[src/rtl/mem_port_arbiter.sv]
// rtl/mem_port_arbiter.sv - single-port memory arbiter shared by fetch and execute stages
//
// Purpose:
//   Grants one of the fetch (if_*) or execute (dm_*) requests per cycle, drives the
//   memory port combinationally in the grant cycle and routes returned read data to
//   the issuing stage through a MEM_LAT-deep {valid, owner} tag pipeline.
//   Optional fairness is built when the macro ARB_FAIR_EN is defined.
//
// Ports:
//   clk, rst_n                    clock, asynchronous active-low reset
//   if_req/if_addr                fetch read request, held until if_gnt
//   if_gnt/if_rvalid/if_rdata     fetch grant and read return
//   dm_req/dm_we/dm_addr/dm_wdata execute load/store request, held until dm_gnt
//   dm_gnt/dm_rvalid/dm_rdata     execute grant and load return
//   mem_read_en/mem_write_en      memory strobes
//   mem_addr/mem_wdata/mem_rdata  memory address, write data, read data
//   busy                          any read in flight
module mem_port_arbiter #(
  parameter int ADDR_W     = 32,
  parameter int DATA_W     = 32,
  parameter int MEM_LAT    = 1,
  parameter int STARVE_MAX = 4
) (
  input  logic              clk,
  input  logic              rst_n,
  input  logic              if_req,
  input  logic [ADDR_W-1:0] if_addr,
  output logic              if_gnt,
  output logic              if_rvalid,
  output logic [DATA_W-1:0] if_rdata,
  input  logic              dm_req,
  input  logic              dm_we,
  input  logic [ADDR_W-1:0] dm_addr,
  input  logic [DATA_W-1:0] dm_wdata,
  output logic              dm_gnt,
  output logic              dm_rvalid,
  output logic [DATA_W-1:0] dm_rdata,
  output logic              mem_read_en,
  output logic              mem_write_en,
  output logic [ADDR_W-1:0] mem_addr,
  output logic [DATA_W-1:0] mem_wdata,
  input  logic [DATA_W-1:0] mem_rdata,
  output logic              busy
);

  generate
    if (MEM_LAT < 1) begin : g_bad_lat
      $error("mem_port_arbiter: MEM_LAT must be >= 1");
    end
  endgenerate

  // Tag pipeline: stage 0 is loaded in the grant cycle, stage MEM_LAT-1 lines up
  // with mem_rdata. Owner bit: 1 = execute, 0 = fetch.
  logic [MEM_LAT-1:0] tag_vld_q, tag_vld_d;
  logic [MEM_LAT-1:0] tag_own_q, tag_own_d;

  logic force_if;
  logic dm_win;
  logic if_win;
  logic rd_push;
  logic ret_vld;
  logic ret_own;

`ifdef ARB_FAIR_EN
  // Extra bit keeps the width non-zero and lets the counter hold STARVE_MAX itself.
  localparam int CNT_W = $clog2(STARVE_MAX + 2);

  logic [CNT_W-1:0] starve_q, starve_d;

  assign force_if = (starve_q >= CNT_W'(STARVE_MAX));

  always_comb begin
    starve_d = starve_q;
    if (!if_req || if_win) begin
      starve_d = '0;
    end else if (starve_q < CNT_W'(STARVE_MAX)) begin
      starve_d = starve_q + CNT_W'(1);
    end
  end

  always_ff @(posedge clk or negedge rst_n) begin
    if (!rst_n) begin
      starve_q <= '0;
    end else begin
      starve_q <= starve_d;
    end
  end
`else
  assign force_if = 1'b0;
`endif

  // Execute wins by default: it holds the older instruction, so letting fetch
  // block it could deadlock the pipeline. Grants are forced low during reset.
  assign dm_win  = rst_n & dm_req & ~(force_if & if_req);
  assign if_win  = rst_n & if_req & ~dm_win;
  assign rd_push = if_win | (dm_win & ~dm_we);

  assign if_gnt       = if_win;
  assign dm_gnt       = dm_win;
  assign mem_read_en  = rd_push;
  assign mem_write_en = dm_win & dm_we;
  assign mem_addr     = dm_win ? dm_addr : if_addr;
  assign mem_wdata    = dm_wdata;

  always_comb begin
    tag_vld_d    = tag_vld_q;
    tag_own_d    = tag_own_q;
    tag_vld_d[0] = rd_push;
    tag_own_d[0] = dm_win;
    for (int i = 1; i < MEM_LAT; i++) begin
      tag_vld_d[i] = tag_vld_q[i-1];
      tag_own_d[i] = tag_own_q[i-1];
    end
  end

  always_ff @(posedge clk or negedge rst_n) begin
    if (!rst_n) begin
      tag_vld_q <= '0;
      tag_own_q <= '0;
    end else begin
      tag_vld_q <= tag_vld_d;
      tag_own_q <= tag_own_d;
    end
  end

  assign ret_vld   = tag_vld_q[MEM_LAT-1];
  assign ret_own   = tag_own_q[MEM_LAT-1];
  assign if_rvalid = ret_vld & ~ret_own;
  assign dm_rvalid = ret_vld & ret_own;
  assign if_rdata  = if_rvalid ? mem_rdata : '0;
  assign dm_rdata  = dm_rvalid ? mem_rdata : '0;
  assign busy      = |tag_vld_q;

endmodule

[config.mk]
export PLATFORM = ihp-sg13g2
export DESIGN_NAME = mem_port_arbiter
export DESIGN_NICKNAME = d
export VERILOG_FILES = /design/src/rtl/mem_port_arbiter.sv
export SDC_FILE = /design/constraint.sdc
export NUM_CORES = 1
export LEC_CHECK = 0
export BUFFER_PORTS_ARGS = -buffer_cell sg13g2_buf_2
export CORE_ASPECT_RATIO = 1.75
export CORE_MARGIN = 20
export CORE_UTILIZATION = 27
export CTS_CLUSTER_SIZE = 5
export DETAILED_ROUTE_END_ITERATION = 12
export GPL_TIMING_DRIVEN = 1
export PLACE_DENSITY = 0.83
export SLEW_MARGIN = 20
export SYNTH_ARGS = -nofsm -noshare
export SYNTH_HDL_FRONTEND = slang
export SYNTH_SLANG_ARGS = --single-unit
export TNS_END_PERCENT = 10
[constraint.sdc]
create_clock -name clk -period 0.8 [get_ports clk]
set_input_delay 0.08 -clock clk [delete_from_list [all_inputs] [get_ports clk]]
set_output_delay 0.08 -clock clk [all_outputs]
set_load 0.02 [all_outputs]
==> run summary, run 1 <==
outcome - finished with violations
failing checks - setup timing
Metal2 Resource Use GR - 14.8%
IO Port Bufs - 203
Setup-failing EPs final - 77
post-synthesis instance area - 1930 um2
Setup Buffers After CTS - 0
cell mode on critical path - buf_8
flops & latches, synth - 2
gr ovfl total - 0
Worst-Margin Slew - 0.117 ns
largest stage delay on the critical path - 0.18 ns
CP Capture Point - if_rdata[30]
Via-to-Cell Ratio - 4.74
vias post-DR - 1574
Detailed Routing Iterations Pass 1 - 4
die height - 152 um
CTS Buf Count - 3
gpl congestion - 0.663
H-tree levels - 1
Final WS setup - -0.111 ns
CP Data Arrival Time - 0.83 ns
Levels on crit path - 5
CTS tree - built
Worst path top cell family by delay - buffers and inverters
Nets - 467
drt first-iter violations - 58
unrepaired setup endpoints after global routing - yes
boundary pin count - 268
Critical Path Start - busy
Slew headroom - 95.3%
instance area at placement - 3350 um2
initial antenna violation count - 0
core area - 6710 um2
Area growth, synth to finish - 108%
ratio of cells with drive above 1 in the final layout - 70.5%
Synth Instances - 151
crit-path cells - nor2b_2, buf_8, buf_8, and2_1, buf_8
global-route wire length before repair - 13900 um
Period minus WS final - 0.911 ns
slowest CP cell - dfrbpq_2
DP Worst Slack - -0.0396 ns
Tapcells - 0
leakage - 230 nW
Root Buffer - buf_4
Distinct cells, synth - 14
Hold Slack - 0.160 ns
fin. max-slew vios - 0
hpwl dp - 9260 um
FP Rows - 28
worst-path fanout max - 8
Detailed Route WL - 10800 um
DRC violations left - 0
Total GRT Usage - 8.53%
antenna viol nets, final - 0
ANT cells - 0
fin crit share - 114%
GR peak layer - Metal3
YS warnings - 1
Worst setup EP type - output pin
largest net degree at the start of global routing - 9
effective utilization at floorplan - 28.8%
kind of critical path - reg -> out
Final Hold Viols - 0
clock tree buffer depth - 2
Worst Hold Class - in -> out
Metal4 Usage GRT - 0%
Final Instance Area - 4010 um2
Hold Buf Count CTS - 0
max-fanout violation count - 0
Critical path buffers and inverters - 3
power density cells - 299 nW/um2
vias in the first global route - 1702
Critical Path RT - 0.72 ns
post-synthesis sequential area ratio - 5.07%
average wire per standard cell - 32.6 um
CTS clk-pin slew, worst paths - 0.02 ns
syn nets - 284
die area - 15800 um2
Metal3 Track Usage GR - 18.7%
worst-case vdd ir drop - 9660 uV
Worst setup SP type - flop
# clock sinks - 2
average cell area after synthesis - 12.8 um2
die width - 104 um
max cap viols - 0
achievable clock frequency - 1100 MHz
## flip-flops by register name (all words and copies together), names as in the netlist
name / count
busy: 1
ret_own: 1
## placed cells by master, fill, tap and decap left out, drive strengths merged
master and count:
mux2 32, or2 1, nand2 1, buf 225, dfrbpq 2, and2 68
and3 1, nor2b 2
## logic make-up after synthesis
logic type	Yosys count	synth area share (%)
and+or+nand+nor	73	34.6
buffers and inverters	44	30.0
muxes	32	30.4
DFF	2	5.07
## synthesized netlist by cell type
master	number	area share (%)
buf_8	6	7.3
and2_1	67	31
buf_4	1	0.75
buf_2	1	0.47
and3_1	1	0.66
or2_2	1	0.56
nand2_1	1	0.38
dfrbpq_1	2	5.1
and2_2	1	0.56
mux2_2	4	4.1
nor2b_1	2	0.94
buf_16	4	9.4
mux2_1	28	26
buf_1	32	12
## how the worst min path moves through the flow
stage,from,to,cells after the start
global route,dm_wdata[5],mem_wdata[5],0
finish,dm_wdata[28],mem_wdata[28],0
floorplan,rst_n,busy,0
detailed placement,dm_wdata[21],mem_wdata[21],0
global placement,dm_wdata[21],mem_wdata[21],0
CTS,rst_n,ret_own,2
## per-stage QoR
stage	util (%)	power, mW	cells	setup TNS (ns)
after global routing	59.8	1.26	332	-8.18
after detailed placement	50.0	0.871	329	-0.412
after global placement	50.0	0.853	329	-0.103
after CTS	55.1	1.12	332	-5.64
final	59.8	1.20	332	-5.49
after floorplan	-	0.627	151	0
## layout make-up
cell class | count | area, um2
fill | 330 | 2690
timing repair buffer | 222 | 2600
multi-input combinational | 105 | 1260
sequential | 2 | 102
clock buffer | 3 | 43.5
## what timing repair did
item	CTS	global route
resized for setup	33	29
pin swaps	14	12
endpoints found under the setup margin	81	96
## power breakdown
group          internal (mW)  switching, mW
registers              0.144        0.00212
clock network          0.135         0.0374
logic                  0.503          0.377
total                  0.782          0.417
## layer usage
metal,vias to the layer above,wire (um)
Metal5,-,0
Metal2,752,4110
Metal1,812,-
Metal3,10,6680
Metal4,0,33
Power figures use the tool's default switching activity.
==> inputs of run 2 (changes only) <==
Settings changed: SKIP_LAST_GASP set to 1.
==> run 2 against run 1 <==
  * The run still ends with setup timing unresolved
  * Via count is 0.19% lower
  * Critical endpoint is now dm_rdata[25]
  * Sequential power is essentially flat
  * Largest cell class unchanged
  * Largest power group unchanged
  * Sequential share of layout area increased by 0.091 points
==> run summary, run 2 (same netlist as run 1, synthesis figures left out) <==
effective utilization at floorplan - 28.8%
ratio of cells with drive above 1 in the final layout - 70.5%
H-tree levels - 1
CTS tree - built
worst-path fanout max - 8
core area - 6710 um2
commonest non-fill, non-tap cells in the layout - buf_2, and2_1, mux2_1, buf_8
Area growth, synth to finish - 100%
IO Port Bufs - 203
outcome - finished with violations
Final WS setup - -0.132 ns
drt first-iter violations - 65
Detailed Route WL - 10700 um
Worst Hold Class - in -> out
Nets - 467
ANT cells - 0
Slew headroom - 94.9%
worst hold stages - 0
GR peak layer - Metal3
DP Worst Slack - -0.0396 ns
largest net degree at the start of global routing - 9
max-fanout violation count - 0
Period minus WS final - 0.932 ns
Final Hold Viols - 0
kind of critical path - reg -> out
Worst-Margin Slew - 0.127 ns
most common cell after layout, fill and taps aside - buf_2
vias in the first global route - 1736
DRC violations left - 0
max cap viols - 0
die height - 152 um
CP Capture Point - dm_rdata[25]
Setup-failing EPs final - 83
leakage - 230 nW
hpwl dp - 9260 um
gr ovfl total - 0
CP Data Arrival Time - 0.85 ns
Tapcells - 0
vias post-DR - 1571
Metal4 Usage GRT - 0%
placed cells - 329
CTS Buf Count - 3
worst-case vdd ir drop - 6540 uV
Root Buffer - buf_4
fin cells - 332
# clock sinks - 2
unrepaired setup endpoints after global routing - yes
Metal2 Resource Use GR - 14.9%
Worst setup EP type - output pin
Critical Path RT - 0.72 ns
Total GRT Usage - 8.61%
fin. max-slew vios - 0
die width - 104 um
Worst setup SP type - flop
initial antenna violation count - 0
Setup Buffers After CTS - 0
achievable clock frequency - 1070 MHz
global-route wire length before repair - 14000 um
CTS clk-pin slew, worst paths - 0.02 ns
Via-to-Cell Ratio - 4.73
FP Rows - 28
antenna viol nets, final - 0
boundary pin count - 268
Hold Buf Count CTS - 0
fin crit share - 117%
average wire per standard cell - 32.1 um
failing checks - setup timing
Critical Path Start - ret_own
Metal3 Track Usage GR - 18.8%
die area - 15800 um2
Detailed Routing Iterations Pass 1 - 4
gpl congestion - 0.663
power density cells - 301 nW/um2
Hold Slack - 0.160 ns
clock tree buffer depth - 2
==> run 2: worst min path at each step <==
stage | start | to | slack [ns]
6_report | dm_wdata[28] | mem_wdata[28] | 0.16
5_1_grt | dm_wdata[5] | mem_wdata[5] | 0.16
4_1_cts | rst_n | ret_own | 0.16
3_5_place_dp | dm_wdata[21] | mem_wdata[21] | 0.16
3_3_place_gp | dm_wdata[21] | mem_wdata[21] | 0.16
2_1_floorplan | rst_n | busy | 0.18
==> run 2: per-stage QoR <==
step | cell area (um2) | total power [mW] | setup TNS (ns) | utilization, %
after detailed placement | 3350 | 0.871 | -0.412 | 50.0
after CTS | 3640 | 1.11 | -5.94 | 54.3
after floorplan | 1930 | 0.627 | 0 | -
after global placement | 3350 | 0.853 | -0.103 | 50.0
final | 3870 | 1.17 | -6.33 | 57.8
after global routing | 3870 | 1.22 | -9.43 | 57.8
==> run 2: critical path, stage by stage (launching register included) <==
cell      delay [ns]
dfrbpq_2        0.18
and2_2          0.18
buf_8           0.12
and2_1          0.10
buf_2           0.11
==> run 2: layout make-up <==
type	instances	area [um2]
Timing Repair Buffer	222	2460
Sequential cell	2	102
Fill cell	356	2830
Multi-Input combinational cell	105	1260
Clock buffer	3	43.5
==> run 2: power breakdown <==
group | switching (mW) | total (mW) | internal [mW]
sequential | 0.00216 | 0.146 | 0.144
combinational | 0.373 | 0.848 | 0.475
clock | 0.0371 | 0.173 | 0.135
total | 0.413 | 1.17 | 0.754
==> run 2: timing repair <==
action                                  CTS  global route
gates resized for setup                  28            22
endpoints found under the setup margin   81            96
hold endpoints to repair                  0             0
pin swaps                                10             8
==> run 2: layer usage <==
layer	wire (um)	part of all wire [%]	vias to the layer above
Metal3	6660	62	12
Metal1	-	-	811
Metal2	3960	37	748
Metal5	0	0	-
Metal4	47	0.44	0
==> inputs of run 3 (changes only) <==
Settings changed: PLACE_DENSITY 0.83 to 0.93, RECOVER_POWER set to 100.
==> run 3 against run 2 <==
  * The flow still finishes with violations (setup timing)
  * Global-route usage about the same
  * Design area up 0.80%
  * Non-clock buffer count up 12
  * Sequential power about the same
==> run summary, run 3 (same netlist as run 1, synthesis figures left out) <==
CP Data Arrival Time - 0.88 ns
Worst setup SP type - flop
max-fanout violation count - 0
Worst Hold Class - in -> out
ANT cells - 0
WL Metal2 - 4710 um
ratio of cells with drive above 1 in the final layout - 66.0%
largest stage delay on the critical path - 0.19 ns
antenna viol nets, final - 0
# clock sinks - 2
Area growth, synth to finish - 102%
Int Pwr - 752 uW
slowest CP cell - dfrbpq_2
core area - 6710 um2
wire length on Metal4 - 92 um
Period minus WS final - 0.957 ns
IO Port Bufs - 203
routed wl Metal3 - 5940 um
sequential share of power - 12.4%
H-tree levels - 1
failing checks - setup timing
vias post-DR - 1654
die width - 104 um
effective utilization at floorplan - 28.8%
Detailed Route WL - 10700 um
Via-to-Cell Ratio - 4.81
unrepaired setup endpoints after global routing - yes
FP Rows - 28
vias in the first global route - 1704
Total GRT Usage - 8.63%
die area - 15800 um2
boundary pin count - 268
initial antenna violation count - 0
drt first-iter violations - 53
leakage - 226 nW
gpl congestion - 0.663
worst-path fanout max - 8
Nets - 479
instance area at placement - 3510 um2
Slew headroom - 93.3%
CTS clk-pin slew, worst paths - 0.02 ns
Net Sw Power - 415 uW
fin. max-slew vios - 0
commonest non-fill, non-tap cells in the layout - buf_2, and2_1, mux2_1, buf_8, buf_1
Sw Ratio - 35.6%
fin crit share - 120%
Final Hold Viols - 0
most common cell after layout, fill and taps aside - buf_2
Gate power share - 72.7%
CTS Buf Count - 3
average wire per standard cell - 31.2 um
Design Power - 1.17 mW
worst-case vdd ir drop - 2320 uV
power density cells - 299 nW/um2
Detailed Routing Iterations Pass 1 - 4
Final WS setup - -0.157 ns
hpwl dp - 9400 um
Critical Path RT - 0.72 ns
DRC violations left - 0
die height - 152 um
outcome - finished with violations
clock share of power - 14.9%
cell mode on critical path - buf_8
gr ovfl total - 0
largest net degree at the start of global routing - 9
Hold Buf Count CTS - 0
global-route wire length before repair - 14300 um
CTS tree - built
achievable clock frequency - 1050 MHz
Setup-failing EPs final - 96
kind of critical path - reg -> out
max cap viols - 0
Root Buffer - buf_4
crit-path cells - nor2b_2, buf_8, buf_1, and2_1, buf_8
post-route setup TNS - -8.44 ns
clock tree buffer depth - 2
Final Instance Area - 3900 um2
Tapcells - 0
Worst-Margin Slew - 0.168 ns
Worst setup EP type - output pin
## run 3: metal layers
layer / share of wire (%) / GRT usage, % / up-vias
Metal4: 0.86 / 0 / 0
Metal3: 55 / 16.5 / 22
Metal1: - / - / 833
Metal5: 0 / 0 / -
Metal2: 44 / 18.0 / 799
## run 3: worst max-delay path, delay by kind of cell, from the launching register on
family	cells	cell delay, ns
buf+inv	3	0.29
simple gates	2	0.25
flops	1	0.19
## run 3: power groups by stage
stage	Sequential (mW)	Combinational (mW)	Clock, mW
2_1_floorplan	0.146	0.481	0
3_3_place_gp	0.144	0.750	0
3_5_place_dp	0.144	0.765	0
4_1_cts	0.143	0.822	0.177
5_1_grt	0.145	0.890	0.187
6_report	0.145	0.848	0.174
## run 3: timing repair
action,CTS,global route
setup endpoints to repair,74,81
pin swaps,10,5
resized for setup,19,12
setup buffers,2,2
## run 3: final cells by class
| class | count | area (um2) |
|---|---|---|
| Fill cell | 353 | 2800 |
| Clock buffer | 3 | 43.5 |
| Timing Repair Buffer | 234 | 2500 |
| Multi-Input combinational cell | 105 | 1260 |
| Sequential cell | 2 | 99.8 |
## run 3: per-stage QoR
step / utilization, % / hold WS (ns) / worst slack (ns) / instances
CTS: 56.7 / 0.160 / -0.120 / 342
floorplan: - / 0.177 / 0.0370 / 151
global placement: 52.4 / 0.160 / -0.0267 / 337
finish: 58.2 / 0.160 / -0.157 / 344
global route: 58.2 / 0.160 / -0.194 / 344
detailed placement: 52.4 / 0.160 / -0.0631 / 337
## run 3: final timing paths
kind	slack, ns	endpoint	start	cells past startpoint
max in group asynchronous	0.56	busy	rst_n	2
setup / recovery	-0.16	if_rdata[18]	busy	5
hold / removal	0.16	mem_wdata[13]	dm_wdata[13]	0
min in group asynchronous	0.21	ret_own	rst_n	2
